This run uses the ASAP7 PDK with modified .lib files. The gates' delay, capacitance and power values were changed, so the results differ from those of the original ASAP7. The other PDK files (.lef, .gds, wire RC) are unchanged.

<file path="config.mk">
export PLATFORM = asap7
export DESIGN_NAME = if_fetch_unit
export DESIGN_NICKNAME = d
export VERILOG_FILES = /design/src/rtl/if_pkg.sv /design/src/rtl/if_fetch_unit_skid.sv /design/src/rtl/if_fetch_unit.sv
export SDC_FILE = /design/constraint.sdc
export NUM_CORES = 1
export LEC_CHECK = 0
export BUFFER_PORTS_ARGS = -buffer_cell BUFx2_ASAP7_75t_R
export CELL_PAD_IN_SITES_DETAIL_PLACEMENT = 0
export CELL_PAD_IN_SITES_GLOBAL_PLACEMENT = 2
export CORE_UTILIZATION = 30
export CORNER = TC
export CTS_CLUSTER_SIZE = 28
export DETAILED_ROUTE_END_ITERATION = 16
export PLACE_DENSITY = 0.72
export SYNTH_ARGS = -nofsm -noshare
export SYNTH_HDL_FRONTEND = slang
export SYNTH_SLANG_ARGS = --single-unit
export TC_NLDM_LIB_FILES = /design/modified/asap7sc7p5t_AO_RVT_TT_nldm_211120.lib /design/modified/asap7sc7p5t_INVBUF_RVT_TT_nldm_220122.lib /design/modified/asap7sc7p5t_OA_RVT_TT_nldm_211120.lib /design/modified/asap7sc7p5t_SIMPLE_RVT_TT_nldm_211120.lib /design/modified/asap7sc7p5t_SEQ_RVT_TT_nldm_220123.lib
</file>
<file path="constraint.sdc">
# times in ps, capacitances in fF
create_clock -name clk -period 470 [get_ports clk]
set_input_delay 141 -clock clk [delete_from_list [all_inputs] [get_ports clk]]
set_output_delay 141 -clock clk [all_outputs]
set_load 5 [all_outputs]
</file>
<file path="src/rtl/if_pkg.sv">
// Shared types and constants for the instruction-fetch front end.
package if_pkg;

  localparam int XLEN   = 32;
  localparam int INST_W = 32;

  localparam logic [XLEN-1:0] RESET_PC_DEFAULT = 32'h0000_0000;

  typedef enum logic [1:0] {
    IDLE = 2'd0,
    REQ  = 2'd1,
    WAIT = 2'd2,
    HOLD = 2'd3
  } fetch_state_e;

  // Sequential successor address; wraps modulo 2^32 with no carry out.
  function automatic logic [XLEN-1:0] pc_plus4(input logic [XLEN-1:0] pc);
    return pc + 32'd4;
  endfunction

endpackage

</file>
<file path="src/rtl/if_fetch_unit_skid.sv">
// Decode-facing output register plus one skid entry.
// Flush empties both entries and takes priority over any consume or load.
module if_skid_buffer
  import if_pkg::*;
(
  input  logic              clk,
  input  logic              rst_n,
  input  logic              flush,
  input  logic              in_valid,
  output logic              in_ready,
  input  logic [INST_W-1:0] in_inst,
  input  logic [XLEN-1:0]   in_pc,
  output logic              out_valid,
  input  logic              out_ready,
  output logic [INST_W-1:0] out_inst,
  output logic [XLEN-1:0]   out_pc
);

  logic              out_valid_r;
  logic [INST_W-1:0] out_inst_r;
  logic [XLEN-1:0]   out_pc_r;
  logic              skid_valid_r;
  logic [INST_W-1:0] skid_inst_r;
  logic [XLEN-1:0]   skid_pc_r;
  logic              slot_free_s;

  assign slot_free_s = !out_valid_r || out_ready;
  assign in_ready    = !skid_valid_r;
  assign out_valid   = out_valid_r;
  assign out_inst    = out_inst_r;
  assign out_pc      = out_pc_r;

  // Output/skid entry update: flush, then drain skid, then accept new word.
  always_ff @(posedge clk or negedge rst_n) begin
    if (!rst_n) begin
      out_valid_r  <= 1'b0;
      out_inst_r   <= 32'h0000_0000;
      out_pc_r     <= 32'h0000_0000;
      skid_valid_r <= 1'b0;
      skid_inst_r  <= 32'h0000_0000;
      skid_pc_r    <= 32'h0000_0000;
    end else if (flush) begin
      out_valid_r  <= 1'b0;
      skid_valid_r <= 1'b0;
    end else if (skid_valid_r) begin
      if (out_ready) begin
        out_inst_r   <= skid_inst_r;
        out_pc_r     <= skid_pc_r;
        skid_valid_r <= 1'b0;
      end
    end else if (in_valid) begin
      if (slot_free_s) begin
        out_valid_r <= 1'b1;
        out_inst_r  <= in_inst;
        out_pc_r    <= in_pc;
      end else begin
        skid_valid_r <= 1'b1;
        skid_inst_r  <= in_inst;
        skid_pc_r    <= in_pc;
      end
    end else if (out_ready) begin
      out_valid_r <= 1'b0;
    end
  end

endmodule

</file>
<file path="src/rtl/if_fetch_unit.sv">
// Instruction-fetch front end: owns the PC, issues one outstanding fetch at a
// time and hands fetched words to decode, discarding stale ones on redirect.
module if_fetch_unit
  import if_pkg::*;
#(
  parameter logic [XLEN-1:0] RESET_PC = RESET_PC_DEFAULT
) (
  input  logic              clk,
  input  logic              rst_n,
  input  logic              redirect,
  input  logic [XLEN-1:0]   redirect_pc,
  output logic              im_req_valid,
  input  logic              im_req_ready,
  output logic [XLEN-1:0]   im_addr,
  input  logic              im_rsp_valid,
  input  logic [INST_W-1:0] im_rsp_data,
  output logic              if_valid,
  input  logic              if_ready,
  output logic [INST_W-1:0] if_inst,
  output logic [XLEN-1:0]   if_pc,
  output logic [XLEN-1:0]   if_pc4
);

  fetch_state_e    state_r, state_nxt_s;
  logic [XLEN-1:0] pc_r, pc_nxt_s, fetch_pc_r;
  logic            drop_r, drop_nxt_s;
  logic            out_valid_s, skid_free_s, slot_free_s;
  logic            req_valid_s, req_fire_s, flush_s, push_s;

  assign slot_free_s = !out_valid_s || if_ready;
  assign req_valid_s = (state_r == REQ) && slot_free_s && skid_free_s;
  assign req_fire_s  = req_valid_s && im_req_ready;
  assign flush_s     = redirect && (state_r != IDLE);
  assign push_s      = (state_r == WAIT) && im_rsp_valid && !drop_r && !flush_s;

  assign im_req_valid = req_valid_s;
  assign im_addr      = pc_r;
  assign if_valid     = out_valid_s;

  // Next-state, next-pc and stale-response tracking; redirect overrides all.
  always_comb begin
    state_nxt_s = state_r;
    pc_nxt_s    = pc_r;
    drop_nxt_s  = drop_r;
    if (flush_s) begin
      pc_nxt_s = redirect_pc;
      if (((state_r == WAIT) && !im_rsp_valid) || req_fire_s) begin
        drop_nxt_s  = 1'b1;
        state_nxt_s = WAIT;
      end else begin
        drop_nxt_s  = 1'b0;
        state_nxt_s = REQ;
      end
    end else begin
      case (state_r)
        IDLE: state_nxt_s = REQ;
        REQ: begin
          if (req_fire_s) state_nxt_s = WAIT;
          else            state_nxt_s = REQ;
        end
        WAIT: begin
          if (!im_rsp_valid) begin
            state_nxt_s = WAIT;
          end else if (drop_r) begin
            // Only one request can be in flight, so nothing new is pending.
            drop_nxt_s  = 1'b0;
            state_nxt_s = REQ;
          end else begin
            pc_nxt_s = pc_plus4(fetch_pc_r);
            if (slot_free_s) state_nxt_s = REQ;
            else             state_nxt_s = HOLD;
          end
        end
        HOLD: begin
          if (if_ready) state_nxt_s = REQ;
          else          state_nxt_s = HOLD;
        end
        default: state_nxt_s = IDLE;
      endcase
    end
  end

  // FSM, architectural pc, address of the in-flight fetch and drop flag.
  always_ff @(posedge clk or negedge rst_n) begin
    if (!rst_n) begin
      state_r    <= IDLE;
      pc_r       <= RESET_PC;
      fetch_pc_r <= RESET_PC;
      drop_r     <= 1'b0;
    end else begin
      state_r <= state_nxt_s;
      pc_r    <= pc_nxt_s;
      drop_r  <= drop_nxt_s;
      if (req_fire_s) fetch_pc_r <= pc_r;
    end
  end

  if_skid_buffer u_skid (
    .clk       (clk),
    .rst_n     (rst_n),
    .flush     (flush_s),
    .in_valid  (push_s),
    .in_ready  (skid_free_s),
    .in_inst   (im_rsp_data),
    .in_pc     (fetch_pc_r),
    .out_valid (out_valid_s),
    .out_ready (if_ready),
    .out_inst  (if_inst),
    .out_pc    (if_pc)
  );

  assign if_pc4 = pc_plus4(if_pc);

endmodule

</file>
<file path="asap7_excerpts/config.mk">
# Excerpt of asap7/config.mk
# A value set with ?= is a default, which the design's own settings replace.
export DONT_USE_CELLS          = *x1p*_ASAP7* *xp*_ASAP7*
export DONT_USE_CELLS          += SDF* ICG*
export PLACE_DENSITY ?= 0.60
export MIN_ROUTING_LAYER       ?= M2
export MIN_CLK_ROUTING_LAYER   ?= M4
export MAX_ROUTING_LAYER       ?= M7
</file>
<file path="asap7_excerpts/tech.lef">
# Excerpt of asap7/lef/asap7_tech_1x_201209.lef
LAYER M2
  TYPE ROUTING ;
  DIRECTION HORIZONTAL ;
  WIDTH 0.018 ;
  PITCH 0.045 0.036 ;
END M2
LAYER M3
  TYPE ROUTING ;
  DIRECTION VERTICAL ;
  PITCH 0.036 ;
  WIDTH 0.018 ;
END M3
LAYER M4
  TYPE ROUTING ;
  DIRECTION HORIZONTAL ;
  PITCH 0.048 ;
  WIDTH 0.024 ;
END M4
LAYER M5
  TYPE ROUTING ;
  DIRECTION VERTICAL ;
  PITCH 0.048 ;
  WIDTH 0.024 ;
END M5
LAYER M6
  TYPE ROUTING ;
  DIRECTION HORIZONTAL ;
  PITCH 0.064 ;
  WIDTH 0.032 ;
END M6
LAYER M7
  TYPE ROUTING ;
  DIRECTION VERTICAL ;
  PITCH 0.064 ;
  WIDTH 0.032 ;
  TYPE ROUTING ;
  DIRECTION VERTICAL ;
END M7
# Excerpt of asap7/lef/asap7sc7p5t_28_R_1x_220121a.lef
SITE asap7sc7p5t
  CLASS CORE ;
  SIZE 0.054 BY 0.270 ;
END asap7sc7p5t
</file>
<file path="asap7_excerpts/setRC.tcl">
# Excerpt of asap7/setRC.tcl
# Resistance in kohm and capacitance in fF, per um of wire. Final timing uses extracted values instead.
set_layer_rc -layer M2 -resistance 4.62311E-02 -capacitance 1.84542E-01
set_layer_rc -layer M3 -resistance 3.63251E-02 -capacitance 1.53955E-01
set_layer_rc -layer M4 -resistance 2.03083E-02 -capacitance 1.89434E-01
set_layer_rc -layer M5 -resistance 1.93005E-02 -capacitance 1.71593E-01
set_layer_rc -layer M6 -resistance 1.18619E-02 -capacitance 1.76146E-01
set_layer_rc -layer M7 -resistance 1.25311E-02 -capacitance 1.47030E-01
set_wire_rc -signal -resistance 3.23151E-02 -capacitance 1.73323E-01
set_wire_rc -clock -resistance 5.13971E-02 -capacitance 1.44549E-01
</file>
<file path="asap7_excerpts/modified/cells.lib">
/* Modified .lib (not the original ASAP7 values) */
/* An excerpt, not the whole library; the values are the modified ones that the flow read. It holds,
   for a selection of cell families, the type with the most total area after synthesis of the first
   run. It also covers part of the worst setup path after synthesis of the first run. Delay tables
   are given for some arcs of that path, cut to the rows and columns near its slews and loads. Of an
   arc's conditions, only those that set its delay on the path are kept. Further tables are
   examples, with their first few index points only. All files have the units and conditions of the
   first. Everything else is left out. */
/* /design/modified/asap7sc7p5t_AO_RVT_TT_nldm_211120.lib (modified) */
library (asap7sc7p5t_AO_RVT_TT_nldm_211120) {
  delay_model : table_lookup;
  capacitive_load_unit (1,ff);
  leakage_power_unit : "1pW";
  time_unit : "1ps";
  voltage_unit : "1V";
  nom_voltage : 0.7;
  lu_table_template (delay_template_7x7_x1) {
    variable_1 : input_net_transition;
    variable_2 : total_output_net_capacitance;
  }
  power_lut_template (power_template_7x7_x1) {
    variable_1 : input_transition_time;
    variable_2 : total_output_net_capacitance;
  }
  cell (AO221x1_ASAP7_75t_R) {
    area : 0.1458;
    leakage_power () {
      value : 135.802;
    }
    pin (Y) {
      direction : output;
      function : "(A1 * A2) + (B1 * B2) + (C)";
      max_capacitance : 46.08;
      timing () {
        related_pin : "A1";
        timing_sense : positive_unate;
        timing_type : combinational;
        cell_rise (delay_template_7x7_x1) {
          index_1 ("5, 10, 20");
          index_2 ("0.72, 1.44");
          values ( \
            "20.391, 23.4214", \
            "21.5384, 24.5662", \
            "24.1369, 27.1717" \
          );
        }
      }
      internal_power () {
        related_pin : "C";
        when : "(!A1 * !A2 * !B1 * !B2)";
        rise_power (power_template_7x7_x1) {
          index_1 ("5, 10");
          index_2 ("0.72, 1.44");
          values ( \
            "0.085161, 0.0885852", \
            "0.0831149, 0.0863922" \
          );
        }
      }
    }
    pin (A1) {
      direction : input;
      capacitance : 0.462472;
      rise_capacitance : 0.455623;
      fall_capacitance : 0.462472;
    }
    pin (A2) {
      direction : input;
      capacitance : 0.428854;
      rise_capacitance : 0.426684;
      fall_capacitance : 0.428854;
    }
    pin (B1) {
      direction : input;
      capacitance : 0.507479;
      rise_capacitance : 0.507292;
      fall_capacitance : 0.507479;
    }
    pin (B2) {
      direction : input;
      capacitance : 0.475255;
      rise_capacitance : 0.475255;
      fall_capacitance : 0.469817;
    }
    pin (C) {
      direction : input;
      capacitance : 0.472025;
      rise_capacitance : 0.465747;
      fall_capacitance : 0.472025;
    }
  }
}
/* /design/modified/asap7sc7p5t_INVBUF_RVT_TT_nldm_220122.lib (modified) */
library (asap7sc7p5t_INVBUF_RVT_TT_nldm_211120) {
  lu_table_template (delay_template_7x7_x1) {
    variable_1 : input_net_transition;
    variable_2 : total_output_net_capacitance;
  }
  cell (BUFx2_ASAP7_75t_R) {
    area : 0.0729;
    leakage_power () {
      value : 190.996;
    }
    pin (Y) {
      direction : output;
      function : "A";
      max_capacitance : 92.16;
      timing () {
        related_pin : "A";
        timing_sense : positive_unate;
        timing_type : combinational;
        cell_rise (delay_template_7x7_x1) {
          index_1 ("5, 10, 20");
          index_2 ("1.44, 2.88, 5.76");
          values ( \
            "17.8247, 21.3145, 27.6032", \
            "19.6957, 23.1122, 29.5161", \
            "23.096, 26.5356, 32.7965" \
          );
        }
      }
    }
    pin (A) {
      direction : input;
      capacitance : 0.662506;
      rise_capacitance : 0.662506;
      fall_capacitance : 0.662445;
    }
  }
  cell (INVx1_ASAP7_75t_R) {
    area : 0.04374;
    leakage_power () {
      value : 55.2515;
    }
    pin (Y) {
      direction : output;
      function : "!A";
      max_capacitance : 46.08;
      timing () {
        related_pin : "A";
        timing_sense : negative_unate;
        timing_type : combinational;
        cell_rise (delay_template_7x7_x1) {
          index_1 ("5, 10");
          index_2 ("0.72, 1.44, 2.88");
          values ( \
            "6.49272, 9.25077, 14.641", \
            "8.1774, 10.9189, 16.2741" \
          );
        }
      }
    }
    pin (A) {
      direction : input;
      capacitance : 0.743914;
      rise_capacitance : 0.743914;
      fall_capacitance : 0.743576;
    }
  }
}
/* /design/modified/asap7sc7p5t_OA_RVT_TT_nldm_211120.lib (modified) */
library (asap7sc7p5t_OA_RVT_TT_nldm_211120) {
  lu_table_template (delay_template_7x7_x1) {
    variable_1 : input_net_transition;
    variable_2 : total_output_net_capacitance;
  }
  power_lut_template (power_template_7x7_x1) {
    variable_1 : input_transition_time;
    variable_2 : total_output_net_capacitance;
  }
  cell (OA21x2_ASAP7_75t_R) {
    area : 0.10206;
    leakage_power () {
      value : 234.725;
    }
    pin (Y) {
      direction : output;
      function : "(A1 * B) + (A2 * B)";
      max_capacitance : 92.16;
      timing () {
        related_pin : "A1";
        timing_sense : positive_unate;
        timing_type : combinational;
        cell_rise (delay_template_7x7_x1) {
          index_1 ("5, 10");
          index_2 ("1.44, 2.88, 5.76");
          values ( \
            "12.4106, 14.5805, 18.3467", \
            "13.3054, 15.4739, 19.2354" \
          );
        }
      }
      internal_power () {
        related_pin : "B";
        when : "(!A1 * A2)";
        rise_power (power_template_7x7_x1) {
          index_1 ("5, 10");
          index_2 ("1.44, 2.88");
          values ( \
            "0.0943976, 0.0989593", \
            "0.0923852, 0.0968094" \
          );
        }
      }
    }
    pin (A1) {
      direction : input;
      capacitance : 0.576871;
      rise_capacitance : 0.569031;
      fall_capacitance : 0.576871;
    }
    pin (A2) {
      direction : input;
      capacitance : 0.608287;
      rise_capacitance : 0.607281;
      fall_capacitance : 0.608287;
    }
    pin (B) {
      direction : input;
      capacitance : 0.59556;
      rise_capacitance : 0.59556;
      fall_capacitance : 0.587715;
    }
  }
}
/* /design/modified/asap7sc7p5t_SIMPLE_RVT_TT_nldm_211120.lib (modified) */
library (asap7sc7p5t_SIMPLE_RVT_TT_nldm_211120) {
  lu_table_template (delay_template_7x7_x1) {
    variable_1 : input_net_transition;
    variable_2 : total_output_net_capacitance;
  }
  cell (AND2x2_ASAP7_75t_R) {
    area : 0.08748;
    leakage_power () {
      value : 142.297;
    }
    pin (Y) {
      direction : output;
      function : "(A * B)";
      max_capacitance : 92.16;
      timing () {
        related_pin : "A";
        timing_sense : positive_unate;
        timing_type : combinational;
        cell_rise (delay_template_7x7_x1) {
          index_1 ("5, 10");
          index_2 ("1.44, 2.88, 5.76");
          values ( \
            "16.8746, 19.9862, 25.3924", \
            "17.9264, 21.0287, 26.4557" \
          );
        }
      }
    }
    pin (A) {
      direction : input;
      capacitance : 0.521992;
      rise_capacitance : 0.521992;
      fall_capacitance : 0.507711;
    }
    pin (B) {
      direction : input;
      capacitance : 0.568428;
      rise_capacitance : 0.568107;
      fall_capacitance : 0.568428;
    }
  }
  cell (NAND2x1_ASAP7_75t_R) {
    area : 0.08748;
    leakage_power () {
      value : 62.0401;
    }
    pin (Y) {
      direction : output;
      function : "(!A) + (!B)";
      max_capacitance : 46.08;
      timing () {
        related_pin : "A";
        timing_sense : negative_unate;
        timing_type : combinational;
        cell_rise (delay_template_7x7_x1) {
          index_1 ("5, 10, 20");
          index_2 ("0.72, 1.44, 2.88");
          values ( \
            "7.1602, 9.2055, 13.1947", \
            "8.34382, 10.4563, 14.4322", \
            "10.868, 12.9406, 16.9658" \
          );
        }
      }
    }
    pin (A) {
      direction : input;
      capacitance : 1.01989;
      rise_capacitance : 1.01989;
      fall_capacitance : 0.98259;
    }
    pin (B) {
      direction : input;
      capacitance : 1.02004;
      rise_capacitance : 1.01851;
      fall_capacitance : 1.02004;
    }
  }
  cell (NOR2x1_ASAP7_75t_R) {
    area : 0.08748;
    leakage_power () {
      value : 55.8027;
    }
    pin (Y) {
      direction : output;
      function : "(!A * !B)";
      max_capacitance : 46.08;
      timing () {
        related_pin : "A";
        timing_sense : negative_unate;
        timing_type : combinational;
        cell_rise (delay_template_7x7_x1) {
          index_1 ("5, 10");
          index_2 ("0.72, 1.44");
          values ( \
            "8.54645, 11.13", \
            "9.93105, 12.535" \
          );
        }
      }
    }
    pin (A) {
      direction : input;
      capacitance : 1.31178;
      rise_capacitance : 1.2625;
      fall_capacitance : 1.31178;
    }
    pin (B) {
      direction : input;
      capacitance : 1.33251;
      rise_capacitance : 1.33251;
      fall_capacitance : 1.32927;
    }
  }
  cell (OR3x1_ASAP7_75t_R) {
    area : 0.08748;
    leakage_power () {
      value : 129.41;
    }
    pin (Y) {
      direction : output;
      function : "(A) + (B) + (C)";
      max_capacitance : 46.08;
    }
    pin (A) {
      direction : input;
      capacitance : 0.810367;
      rise_capacitance : 0.810367;
      fall_capacitance : 0.807494;
    }
    pin (B) {
      direction : input;
      capacitance : 0.757695;
      rise_capacitance : 0.742188;
      fall_capacitance : 0.757695;
    }
    pin (C) {
      direction : input;
      capacitance : 0.758087;
      rise_capacitance : 0.741133;
      fall_capacitance : 0.758087;
    }
  }
  cell (OR3x2_ASAP7_75t_R) {
    area : 0.10206;
    pin (Y) {
      direction : output;
      function : "(A) + (B) + (C)";
      max_capacitance : 92.16;
      timing () {
        related_pin : "A";
        timing_sense : positive_unate;
        timing_type : combinational;
        cell_fall (delay_template_7x7_x1) {
          index_1 ("20, 40, 80");
          index_2 ("5.76, 11.52");
          values ( \
            "46.657, 57.6037", \
            "52.6825, 63.6079", \
            "62.8991, 74.0461" \
          );
        }
      }
    }
    pin (A) {
      direction : input;
      capacitance : 0.8103;
      rise_capacitance : 0.8103;
      fall_capacitance : 0.809282;
    }
    pin (B) {
      direction : input;
      capacitance : 0.755023;
      rise_capacitance : 0.739445;
      fall_capacitance : 0.755023;
    }
    pin (C) {
      direction : input;
      capacitance : 0.795244;
      rise_capacitance : 0.779386;
      fall_capacitance : 0.795244;
    }
  }
  cell (OR4x1_ASAP7_75t_R) {
    area : 0.10206;
    pin (Y) {
      direction : output;
      function : "(A) + (B) + (C) + (D)";
      max_capacitance : 46.08;
      timing () {
        related_pin : "C";
        timing_sense : positive_unate;
        timing_type : combinational;
        cell_fall (delay_template_7x7_x1) {
          index_1 ("10, 20, 40");
          index_2 ("1.44, 2.88");
          values ( \
            "40.6819, 47.2226", \
            "42.6983, 49.2213", \
            "46.5051, 53.0175" \
          );
        }
      }
    }
    pin (A) {
      direction : input;
      capacitance : 0.81676;
      rise_capacitance : 0.81676;
      fall_capacitance : 0.811722;
    }
    pin (B) {
      direction : input;
      capacitance : 0.756041;
      rise_capacitance : 0.741271;
      fall_capacitance : 0.756041;
    }
    pin (C) {
      direction : input;
      capacitance : 0.750454;
      rise_capacitance : 0.73573;
      fall_capacitance : 0.750454;
    }
    pin (D) {
      direction : input;
      capacitance : 0.777108;
      rise_capacitance : 0.760065;
      fall_capacitance : 0.777108;
    }
  }
  cell (OR4x2_ASAP7_75t_R) {
    area : 0.11664;
    pin (Y) {
      direction : output;
      function : "(A) + (B) + (C) + (D)";
      max_capacitance : 92.16;
      timing () {
        related_pin : "C";
        timing_sense : positive_unate;
        timing_type : combinational;
        cell_fall (delay_template_7x7_x1) {
          index_1 ("10, 20, 40");
          index_2 ("2.88, 5.76");
          values ( \
            "50.0549, 57.3767", \
            "52.0222, 59.3692", \
            "55.835, 63.1645" \
          );
        }
      }
    }
    pin (A) {
      direction : input;
      capacitance : 0.814125;
      rise_capacitance : 0.814125;
      fall_capacitance : 0.812735;
    }
    pin (B) {
      direction : input;
      capacitance : 0.75566;
      rise_capacitance : 0.739605;
      fall_capacitance : 0.75566;
    }
    pin (C) {
      direction : input;
      capacitance : 0.751204;
      rise_capacitance : 0.735615;
      fall_capacitance : 0.751204;
    }
    pin (D) {
      direction : input;
      capacitance : 0.775061;
      rise_capacitance : 0.758206;
      fall_capacitance : 0.775061;
    }
  }
  cell (OR5x1_ASAP7_75t_R) {
    area : 0.11664;
    pin (Y) {
      direction : output;
      function : "(A) + (B) + (C) + (D) + (E)";
      max_capacitance : 46.08;
      timing () {
        related_pin : "A";
        timing_sense : positive_unate;
        timing_type : combinational;
        cell_fall (delay_template_7x7_x1) {
          index_1 ("20, 40, 80");
          index_2 ("2.88, 5.76, 11.52");
          values ( \
            "50.9545, 62.7057, 83.0536", \
            "56.1068, 68.0268, 88.3825", \
            "65.4483, 77.3898, 97.5252" \
          );
        }
      }
    }
    pin (A) {
      direction : input;
      capacitance : 0.707826;
      rise_capacitance : 0.707826;
      fall_capacitance : 0.705957;
    }
    pin (B) {
      direction : input;
      capacitance : 0.643444;
      rise_capacitance : 0.627674;
      fall_capacitance : 0.643444;
    }
    pin (C) {
      direction : input;
      capacitance : 0.641168;
      rise_capacitance : 0.624946;
      fall_capacitance : 0.641168;
    }
    pin (D) {
      direction : input;
      capacitance : 0.642031;
      rise_capacitance : 0.626146;
      fall_capacitance : 0.642031;
    }
    pin (E) {
      direction : input;
      capacitance : 0.693143;
      rise_capacitance : 0.676107;
      fall_capacitance : 0.693143;
    }
  }
  cell (TIEHIx1_ASAP7_75t_R) {
    area : 0.04374;
    leakage_power () {
      value : 0.815455;
    }
    pin (H) {
      direction : output;
      function : "1";
    }
  }
  cell (XNOR2x1_ASAP7_75t_R) {
    area : 0.17496;
    pin (Y) {
      direction : output;
      function : "(A * B) + (!A * !B)";
      max_capacitance : 46.08;
      timing () {
        related_pin : "B";
        timing_sense : positive_unate;
        timing_type : combinational;
        when : "A";
        cell_fall (delay_template_7x7_x1) {
          index_1 ("10, 20, 40");
          index_2 ("2.88, 5.76");
          values ( \
            "18.4995, 24.487", \
            "20.9929, 26.9869", \
            "25.2073, 31.1999" \
          );
        }
      }
    }
    pin (A) {
      direction : input;
      capacitance : 1.56515;
      rise_capacitance : 1.53095;
      fall_capacitance : 1.56515;
    }
    pin (B) {
      direction : input;
      capacitance : 1.56184;
      rise_capacitance : 1.5506;
      fall_capacitance : 1.56184;
    }
  }
  cell (XNOR2x2_ASAP7_75t_R) {
    area : 0.16038;
    leakage_power () {
      value : 231.806;
    }
    pin (Y) {
      direction : output;
      function : "(A * B) + (!A * !B)";
      max_capacitance : 92.16;
    }
    pin (A) {
      direction : input;
      capacitance : 1.00183;
      rise_capacitance : 0.997445;
      fall_capacitance : 1.00183;
    }
    pin (B) {
      direction : input;
      capacitance : 0.968558;
      rise_capacitance : 0.968558;
      fall_capacitance : 0.860843;
    }
  }
}
/* /design/modified/asap7sc7p5t_SEQ_RVT_TT_nldm_220123.lib (modified) */
library (asap7sc7p5t_SEQ_RVT_TT_nldm_220123) {
  lu_table_template (delay_template_7x7) {
    variable_1 : input_net_transition;
    variable_2 : total_output_net_capacitance;
  }
  power_lut_template (passive_power_template_7x1) {
    variable_1 : input_transition_time;
  }
  cell (DFFASRHQNx1_ASAP7_75t_R) {
    area : 0.37908;
    leakage_power () {
      value : 320.296;
    }
    pin (QN) {
      direction : output;
      function : "IQN";
      max_capacitance : 46.08;
      timing () {
        related_pin : "CLK";
        timing_sense : non_unate;
        timing_type : rising_edge;
        cell_fall (delay_template_7x7) {
          index_1 ("5, 10");
          index_2 ("5.76, 11.52");
          values ( \
            "65.3227, 82.8306", \
            "66.7233, 84.2351" \
          );
        }
      }
    }
    pin (CLK) {
      direction : input;
      capacitance : 0.467528;
      rise_capacitance : 0.467528;
      fall_capacitance : 0.465707;
      internal_power () {
        when : "(!D * !RESETN * !SETN * !QN)";
        rise_power (passive_power_template_7x1) {
          index_1 ("5, 10, 20");
          values ( \
            "0.202931, 0.200722, 0.197013" \
          );
        }
      }
    }
    pin (D) {
      direction : input;
      capacitance : 0.567296;
      rise_capacitance : 0.567296;
      fall_capacitance : 0.564343;
    }
    pin (RESETN) {
      direction : input;
      capacitance : 0.747188;
      rise_capacitance : 0.747188;
      fall_capacitance : 0.744697;
    }
    pin (SETN) {
      direction : input;
      capacitance : 1.09024;
      rise_capacitance : 1.08801;
      fall_capacitance : 1.09024;
    }
    ff (IQN,IQNN) {
      clear : "!SETN";
      clocked_on : "CLK";
      next_state : "!D";
      preset : "!RESETN";
    }
  }
}
</file>
(results with the modified .lib)
==> Cells and area after synthesis of the first run, for the excerpt's cell types <==
{ "synth_cells_by_type": {"columns": ["lib_cell", "count", "area_um2"], "rows": [
  ["DFFASRHQNx1", 197, 74.679],
  ["AO221x1", 65, 9.477],
  ["OA21x2", 75, 7.654],
  ["AND2x2", 73, 6.386],
  ["NOR2x1", 73, 6.386],
  ["BUFx2", 69, 5.030],
  ["INVx1", 108, 4.724],
  ["NAND2x1", 43, 3.762],
  ["OR3x1", 30, 2.624],
  ["XNOR2x2", 16, 2.566],
  ["OR4x1", 15, 1.531],
  ["OR5x1", 6, 0.700],
  ["OR4x2", 2, 0.233],
  ["XNOR2x1", 1, 0.175],
  ["OR3x2", 1, 0.102],
  ["TIEHIx1", 1, 0.044],
  ["other types (16)", 195, 23.211],
  ["all cells", 970, 149.285]
]} }

==> Cell delays on the worst setup path before layout of the first run <==
No wires, ideal clock.
{ "synth_path_start": {"path_type": "flip-flop to output port", "launch_clock_arrival_ps": 0.0} }
{ "synth_arcs": {"columns": ["lib_cell", "arc", "edge_in_out", "input_slew_ps", "load_cap_fF", "cell_delay_ps", "t_out_ps"], "rows": [
  ["DFFASRHQNx1", "CLK to QN", "rise to fall", 0.0, 9.35, 74.8, 74.8],
  ["OR5x1", "A to Y", "fall to fall", 63.6, 3.08, 62.5, 137.3],
  ["OR4x2", "C to Y", "fall to fall", 33.2, 5.49, 61.2, 198.4],
  ["OR3x2", "A to Y", "fall to fall", 31.3, 5.98, 50.5, 248.9],
  ["OR4x1", "C to Y", "fall to fall", 29.7, 1.56, 45.1, 294.0],
  ["XNOR2x1", "B to Y", "fall to fall", 20.1, 5.00, 25.4, 319.5]
]} }
{ "synth_capture": {"arrival_time_ps": 319.5, "t_required_ps": 329.0, "path_slack_ps": 9.5} }

(results with the modified .lib)
==> results of run 1 <==
-- area by class of cell --
| class | instances | share of cell area [%] |
|---|---|---|
| Inverter | 108 | 2.53 |
| Tap cell | 164 | 2.56 |
| Sequential cell | 197 | 40.0 |
| Clock inverter | 15 | 1.39 |
| Timing Repair Buffer | 253 | 11.3 |
| Tie cell | 197 | 4.62 |
| Multi-Input combinational cell | 593 | 34.7 |
| Clock buffer | 17 | 2.85 |
-- Yosys cell counts (all sizes together) --
cell	count	area [um2]
AO22	1	0.131
NAND2	43	3.76
XNOR2	17	2.74
OA22	1	0.146
NOR2	73	6.39
OR5	6	0.700
INV	108	4.72
OAI21	47	5.48
OR2	12	1.05
AND5	1	0.117
OR4	17	1.76
AO222	22	3.85
BUF	71	5.32
AOI21	33	3.85
OR3	31	2.73
AO221	65	9.48
XOR2	14	2.25
AND2	73	6.39
AO21	45	3.94
AOI22	2	0.292
AND4	2	0.204
TIEHI	1	0.0437
AND3	2	0.175
OA21	75	7.65
AO32	9	1.05
AO31	1	0.233
DFFASRHQN	197	74.7
NOR3	1	0.160
-- power groups by stage --
stage          sequential (uW)  clock, uW  combinational, uW
2_1_floorplan              732          0                754
3_3_place_gp               747          0               1040
3_5_place_dp               749          0               1040
4_1_cts                    739        438               1070
5_1_grt                    754        455               1120
6_report                   739        429               1070
-- repair_timing --
action,4_1_cts,5_1_grt
setup buffers,8,3
endpoints found under the hold margin,0,0
pin swaps,17,9
resized for setup,43,11
setup endpoints to repair,23,24
-- kinds of logic after synthesis --
group / count (synthesis)
AOI/OAI and AO/OA: 301
and+or+nand+nor: 261
DFF: 197
buffers and inverters: 179
xor gates and xnor gates: 31
other: 1
-- worst max-delay path by stage --
stage | startpoint | endpoint | slack, ps
final | u_skid.out_pc[5] | if_pc4[31] | -59
after global routing | u_skid.out_pc[6] | if_pc4[31] | -73
after CTS | u_skid.out_pc[2] | if_pc4[31] | -73
after detailed placement | u_skid.out_pc[6] | if_pc4[31] | 17
after global placement | u_skid.out_pc[6] | if_pc4[31] | 17
after floorplan | u_skid.out_pc[2] | if_pc4[31] | 10
-- flip-flops by register name, indices dropped and copies added (netlist names) --
name / count
state_r: 2
u_skid.skid_inst_r: 32
u_skid.out_pc: 32
u_skid.skid_valid_r: 1
u_skid.skid_pc_r: 32
u_skid.out_valid: 1
im_addr: 32
fetch_pc_r: 32
drop_r: 1
u_skid.out_inst: 32
-- critical path: stages (launching register included) --
cell and delay, ps:
DFFASRHQNx1 51, OR5x1 60, OR4x2 51, OR3x2 47, OR4x1 43, XNOR2x1 18
BUFx6f 21
-- routing by layer --
metal,vias up,track usage [%]
M7,-,0
M6,0,0
M5,0,2.77
M4,108,2.49
M3,527,14.6
M2,6266,18.8
M1,3948,-
-- stage by stage --
step                      area (um2)  setup slack, ps
after floorplan                  158             9.55
final                            186            -58.5
after detailed placement         176             16.6
after global placement           176             16.7
after CTS                        186            -72.9
after global routing             186            -73.1
==> impl_results.md, run 1 <==
- Status: finished, violations left
- Violated checks: setup timing
- WP data arrival: 388 ps
- Most frequent cells in the layout: DFFASRHQNx1 (197), TIEHIx1 (197), BUFx2 (178)
- Critical path endpoint category: output port
- CTS Hold Bufs: 0
- Synth-to-Final Area Change: 24.9%
- Clock Sinks: 197
- Compound-Gate Fraction of Synth Area: 24.2%
- Die Wd: 24.3 um
- Synth cell types: 32
- FF+latch area: 74.7 um2
- Power after layout: 2230 uW
- Net Sw Power: 1140 uW
- PD cells: 12000 mW/mm2
- DR WL M4: 289 um
- Routed WL per cell: 2.44 um
- Die H: 24.3 um
- Hold Crit Class: reg2reg
- Slew HR: 26.7%
- CTS buffer count: 17
- Vias in the first global route: 9892
- Logic pwr share: 47.8%
- Crit path kind: reg2out
- CP Launch Type: flop
- Number of port buffers: 199
- Max-Cap Viols: 0
- Top routing layer in use: M5
- Worst hold start: u_skid.skid_pc_r[25]
- LEAKAGE: 0.162 uW
- Clk pwr share: 19.2%
- Final setup fails: 23
- Period minus WS final: 529 ps
- Hold Crit Endpoint: u_skid.skid_pc_r[25]
- Worst-Margin Slew: 234 ps
- Largest family of logic cells by synthesized area: compound AO/OA/AOI/OAI gates
- DR vias/cell: 7.03
- Die area: 591 um2
- Reg clk slew, reported paths: 19 ps
- Critical Path RT: 329 ps
- CTS tree: done
- Pre-Repair DR Iteration Count: 4
- Worst r2r dst: im_addr[24]
- GRT overflow: 0
- Starting density of the core: 30.3%
- DPL Wire Length: 2.70 mm
- M3 Wirelength: 1.74 mm
- Hold path depth: 1
- Vias: 10849
- Net Sw Frac: 51.2%
- Post-synthesis simple-gate area fraction: 15.7%
- CTS root buf: BUFx8
- Area occupied by multi-input gates: 64.8 um2
- Placement Rows: 82
- Fin crit share: 112%
- Total routed wirelength: 3.77 mm
- Final Slew Violations: 0
- WL M2: 1.62 mm
- Avg Cell Area, Syn: 0.154 um2
- Hold WS: 43.9 ps
- Worst skew pair latency: 96 ps
- Reg2Reg Depth: 5
- # nets final: 1437
- Largest net degree at the start of global routing: 97
- Gpl congestion: 0.530
- FF-to-FF setup slack: 126 ps
- Share of cells above drive strength 1: 36.6%
- I/O pin count: 200
- Adder-cell share of the synthesized area: 0%
- Post-synthesis register bit count: 197
- Diode count: 0
- Worst-path maximum fanout: 5
- Syn. warnings: 1
- Final Util: 37.9%
- Routed Antenna Nets: 0
- Register area share after synthesis: 50.0%
- First-pass GRT wire length: 5.70 mm
- Final Hold Vio Count: 0
- Cell area after synthesis: 149 um2
- Smallest setup slack after layout: -58.5 ps
- Placed Cells: 1501
- Post-synthesis xor/xnor area fraction: 3.34%
- Maximum level of the CTS H-tree: 4
- Filler instances: 2424
- Clk buf depth: 2
- Maximum vdd drop: 4010 uV
- Sequential Power Share: 33.0%
- Final setup TNS: -863 ps
- Gate Count Post-Synth: 970
- Unrepaired setup endpoints after global routing: true
- Core area: 493 um2
- Fmax: 1890 MHz
- Residual DRC: 0
- Pint: 1090 uW
- Clock skew: 9.98 ps
- Reg2reg start: fetch_pc_r[2]
- Detailed Route Iter0 Violations: 326
- Layout Cells excl Fill: 1544
- Gr usage total: 7.83%
Note: power is estimated with default switching activity, not from simulation.
==> run 2, diff against run 1 <==
--- a/config.mk
+++ b/config.mk
@@ -7,12 +7,12 @@
 export LEC_CHECK = 0
 export BUFFER_PORTS_ARGS = -buffer_cell BUFx2_ASAP7_75t_R
 export CELL_PAD_IN_SITES_DETAIL_PLACEMENT = 0
-export CELL_PAD_IN_SITES_GLOBAL_PLACEMENT = 2
+export CELL_PAD_IN_SITES_GLOBAL_PLACEMENT = 1
 export CORE_UTILIZATION = 30
 export CORNER = TC
 export CTS_CLUSTER_SIZE = 28
 export DETAILED_ROUTE_END_ITERATION = 16
-export PLACE_DENSITY = 0.72
+export PLACE_DENSITY = 0.63
 export SYNTH_ARGS = -nofsm -noshare
 export SYNTH_HDL_FRONTEND = slang
 export SYNTH_SLANG_ARGS = --single-unit
(results with the modified .lib)
==> impl_results.md, run 2 (synthesized netlist as in run 1, its figures left out) <==
- Die Wd: 24.3 um
- Crit-path max cell delay: 60 ps
- CP cell instances: OR5x1, OR4x2, OR3x2, BUFx3, AND2x2, AO22x2, BUFx6f
- Placement Rows: 82
- CTS buffer count: 17
- Layout Cells excl Fill: 1543
- CP top delay family: simple AND/OR/NAND/NOR gates
- WP data arrival: 391 ps
- Most frequent cells in the layout: DFFASRHQNx1 (197), TIEHIx1 (197), BUFx2 (175)
- Maximum level of the CTS H-tree: 4
- Core area: 493 um2
- Reg2reg start: fetch_pc_r[2]
- Filler instances: 2419
- Largest net degree at the start of global routing: 97
- Fmax: 1880 MHz
- I/O pin count: 200
- Clock Sinks: 197
- Die H: 24.3 um
- Hold Crit Class: reg2reg
- Period minus WS final: 532 ps
- Hold path depth: 1
- CP Launch Type: flop
- Place WS: 13.5 ps
- DPL Wire Length: 2.69 mm
- Worst-Margin Slew: 192 ps
- Synth-to-Final Area Change: 24.5%
- Critical Path RT: 329 ps
- Smallest setup slack after layout: -61.8 ps
- Violated checks: setup timing
- CP bufs+invs: 2
- Detailed Route Iter0 Violations: 327
- Pre-Repair DR Iteration Count: 6
- Unrepaired setup endpoints after global routing: true
- Worst skew pair latency: 95 ps
- LEAKAGE: 0.164 uW
- # nets final: 1436
- First-pass GRT wire length: 5.69 mm
- Gpl congestion: 0.540
- PD cells: 12000 mW/mm2
- Routed WL per cell: 2.46 um
- Status: finished, violations left
- Fin crit share: 113%
- Final Hold Vio Count: 0
- CTS root buf: BUFx8
- Gr usage total: 7.80%
- Worst-path maximum fanout: 5
- Total routed wirelength: 3.79 mm
- Residual DRC: 0
- Diode count: 0
- Number of port buffers: 199
- Worst r2r dst: im_addr[24]
- Die area: 591 um2
- Vias in the first global route: 9964
- Worst hold start: u_skid.skid_pc_r[18]
- Routed Antenna Nets: 0
- CTS Hold Bufs: 0
- Clock skew: 8.96 ps
- CTS tree: done
- FF-to-FF setup slack: 125 ps
- Critical path endpoint category: output port
- DR vias/cell: 7.18
- Starting density of the core: 30.3%
- Final Slew Violations: 0
- Slew HR: 40.1%
- Placed Cells: 1498
- Slowest library cell on the worst path: OR5x1
- Max-Cap Viols: 0
- Clk buf depth: 2
- Reg clk slew, reported paths: 16 ps
- GRT overflow: 0
- Reg2Reg Depth: 5
- Maximum vdd drop: 4250 uV
- Final setup fails: 23
- Share of cells above drive strength 1: 36.5%
- Crit path kind: reg2out
- Vias: 11079
- Hold WS: 43.9 ps
- Hold Crit Endpoint: u_skid.skid_pc_r[18]
==> run 2: cell types whose count changed in the layout (fill, tap and decap cells not counted), sizes merged <==
cell,previous run,this run
CKINVDC,5,1
BUF,270,271
INV,118,120
==> run 2: how the worst max path moves through the flow <==
stage                     start          to  slack, ps  cells after the start
2_1_floorplan  u_skid.out_pc[2]  if_pc4[31]         10                      5
3_3_place_gp   u_skid.out_pc[6]  if_pc4[31]         14                      6
3_5_place_dp   u_skid.out_pc[6]  if_pc4[31]         14                      6
4_1_cts        u_skid.out_pc[2]  if_pc4[31]        -72                      6
5_1_grt        u_skid.out_pc[6]  if_pc4[31]        -78                      6
6_report       u_skid.out_pc[2]  if_pc4[22]        -62                      7
==> run 2: final cells by class <==
type | instances | area [um2] | area share, %
clock buffer | 19 | 5.55 | 2.99
clock inverter | 13 | 1.31 | 0.706
inverter | 108 | 4.72 | 2.54
multi-input combinational | 593 | 64.7 | 34.8
sequential | 197 | 74.7 | 40.2
tap | 164 | 4.78 | 2.57
tie | 197 | 8.62 | 4.64
timing repair buffer | 252 | 21.5 | 11.6
==> run 2: repair_timing <==
item | in CTS | in global routing
pin swaps | 14 | 10
cloned | 0 | 0
setup endpoints to repair | 23 | 24
setup buffers | 9 | 4
gates resized for setup | 50 | 15
hold endpoints to repair | 0 | 0
==> run 2: where the power goes <==
part / switching, uW / internal [uW] / total [uW]
sequential: 185 / 556 / 741
combinational: 715 / 360 / 1070
clock: 230 / 179 / 409
total: 1130 / 1090 / 2220
==> run 2: worst register-to-register path: stages (launching register included) <==
cell and delay, ps:
DFFASRHQNx1 76, OR4x2 70, OR3x1 65, OR3x1 66, XOR2x2 32, AO222x2 19
==> run 2: metrics by stage <==
step	power, uW	instance area (um2)	util [%]	setup TNS, ps
floorplan	1490	158	-	0
global placement	1790	176	35.8	0
detailed placement	1790	176	35.8	0
CTS	2240	185	37.6	-963
global route	2320	186	37.7	-1276
finish	2220	186	37.7	-888
==> run 2: layer usage <==
| layer | wire length [um] | GRT usage, % | up-vias |
|---|---|---|---|
| M6 | 0 | 0 | 0 |
| M1 | - | - | 3947 |
| M5 | 102 | 2.05 | 0 |
| M3 | 1750 | 14.5 | 666 |
| M4 | 379 | 3.42 | 108 |
| M7 | 0 | 0 | - |
| M2 | 1560 | 18.5 | 6358 |
==> run 3, diff against run 2 <==
--- a/config.mk
+++ b/config.mk
@@ -13,6 +13,7 @@
 export CTS_CLUSTER_SIZE = 28
 export DETAILED_ROUTE_END_ITERATION = 16
 export PLACE_DENSITY = 0.63
+export SKIP_LAST_GASP = 1
 export SYNTH_ARGS = -nofsm -noshare
 export SYNTH_HDL_FRONTEND = slang
 export SYNTH_SLANG_ARGS = --single-unit
(results with the modified .lib)
==> impl_results.md, run 3 (synthesized netlist as in run 1, its figures left out) <==
- FF-to-FF setup slack: 126 ps
- Worst r2r dst: im_addr[24]
- I/O pin count: 200
- Place WS: 13.5 ps
- Clock Sinks: 197
- GRT overflow: 0
- Detailed Route Iter0 Violations: 326
- Die H: 24.3 um
- Fin crit share: 113%
- Status: finished, violations left
- DPL Wire Length: 2.69 mm
- DR WL M4: 368 um
- Synth-to-Final Area Change: 24.5%
- First-pass GRT wire length: 5.69 mm
- Die Wd: 24.3 um
- Critical path endpoint category: output port
- CTS buffer count: 17
- Slew HR: 40.4%
- Hold WS: 43.9 ps
- CTS root buf: BUFx8
- Residual DRC: 0
- Clock skew: 8.96 ps
- Worst skew pair latency: 95 ps
- Violated checks: setup timing
- Worst Setup SP: u_skid.out_pc[2]
- Slowest library cell on the worst path: OR5x1
- Reg clk slew, reported paths: 16 ps
- Fmax: 1880 MHz
- Final setup fails: 23
- Vias in the first global route: 9964
- Number of port buffers: 199
- Worst-path maximum fanout: 5
- Logic pwr share: 48.3%
- Layout Cells excl Fill: 1543
- DR vias/cell: 7.17
- Routed Antenna Nets: 0
- Unrepaired setup endpoints after global routing: true
- Gpl congestion: 0.540
- Diode count: 0
- Period minus WS final: 532 ps
- Placed Cells: 1498
- Hold Crit Class: reg2reg
- WP data arrival: 391 ps
- M3 Wirelength: 1.76 mm
- Most frequent cells in the layout: DFFASRHQNx1 (197), TIEHIx1 (197), BUFx2 (176)
- Reg2Reg Depth: 5
- CTS Hold Bufs: 0
- Hold path depth: 1
- LEAKAGE: 0.163 uW
- Share of cells above drive strength 1: 36.5%
- Sequential Power Share: 33.3%
- CP Launch Type: flop
- Die area: 591 um2
- Maximum level of the CTS H-tree: 4
- Worst-Margin Slew: 191 ps
- Largest net degree at the start of global routing: 97
- Pre-Repair DR Iteration Count: 6
- Hold Crit Endpoint: u_skid.skid_pc_r[18]
- Placement Rows: 82
- Smallest setup slack after layout: -61.8 ps
- Worst hold start: u_skid.skid_pc_r[18]
- CTS tree: done
- Net Sw Power: 1130 uW
- Vias: 11065
- Pint: 1090 uW
- PD cells: 12000 mW/mm2
- Maximum vdd drop: 4250 uV
- Starting density of the core: 30.3%
- Final Slew Violations: 0
- Crit-path max cell delay: 60 ps
- # nets final: 1436
- Core area: 493 um2
- WL M2: 1.57 mm
- Total routed wirelength: 3.79 mm
- Routed WL per cell: 2.46 um
- Clk pwr share: 18.4%
- Power after layout: 2220 uW
- Reg2reg start: fetch_pc_r[2]
- Crit path kind: reg2out
- Final Util: 37.7%
- Gr usage total: 7.80%
- Net Sw Frac: 50.8%
- CP cell instances: OR5x1, OR4x2, OR3x2, BUFx3, AND2x2, AO22x2, BUFx6f
- Critical Path RT: 329 ps
- Max-Cap Viols: 0
- Clk buf depth: 2
- Final Hold Vio Count: 0
==> run 3: routing by layer <==
layer | track usage (%) | share of wire, % | up-vias
M1 | - | - | 3947
M2 | 18.5 | 41 | 6348
M6 | 0 | 0 | 0
M4 | 3.42 | 9.7 | 110
M5 | 2.05 | 2.7 | 0
M7 | 0 | 0 | -
M3 | 14.5 | 46 | 660
==> run 3: worst max-delay path, delay by kind of cell, from the launching register on <==
family | cells | cell delay [ps]
simple gates | 4 | 177
buf+inv | 2 | 47
flops | 1 | 51
compound gates | 1 | 21
==> run 3: power groups by stage <==
| stage | registers [uW] | logic, uW | clock network [uW] |
|---|---|---|---|
| floorplan | 732 | 754 | 0 |
| global placement | 746 | 1040 | 0 |
| detailed placement | 750 | 1040 | 0 |
| CTS | 741 | 1080 | 418 |
| global route | 753 | 1130 | 435 |
| finish | 740 | 1070 | 409 |
==> run 3: worst max path at each step <==
| stage | endpoint | slack, ps | cells past startpoint |
|---|---|---|---|
| 4_1_cts | if_pc4[31] | -72 | 6 |
| 6_report | if_pc4[22] | -62 | 7 |
| 3_5_place_dp | if_pc4[31] | 14 | 6 |
| 3_3_place_gp | if_pc4[31] | 14 | 6 |
| 5_1_grt | if_pc4[31] | -78 | 6 |
| 2_1_floorplan | if_pc4[31] | 10 | 5 |
==> run 3: cell type report <==
| cell class | count | area, um2 |
|---|---|---|
| fillers | 2421 | 307 |
| flip-flops and latches | 197 | 74.7 |
| multi-input cells | 593 | 64.7 |
| repair buffers | 252 | 21.4 |
| tie cells | 197 | 8.62 |
| clock buffers | 19 | 5.55 |
| well taps | 164 | 4.78 |
| inverters | 108 | 4.72 |
| clock inverters | 13 | 1.31 |
==> run 3: through the flow <==
step | instance area (um2) | TNS, ps
4_1_cts | 185 | -971
2_1_floorplan | 158 | 0
3_3_place_gp | 176 | 0
3_5_place_dp | 176 | 0
6_report | 186 | -894
5_1_grt | 186 | -1282
==> run 3: repair_timing <==
item | in CTS | in global routing
cloned | 0 | 0
pin swaps | 13 | 10
gates resized for setup | 46 | 16
setup buffers | 9 | 4
setup endpoints to repair | 23 | 24
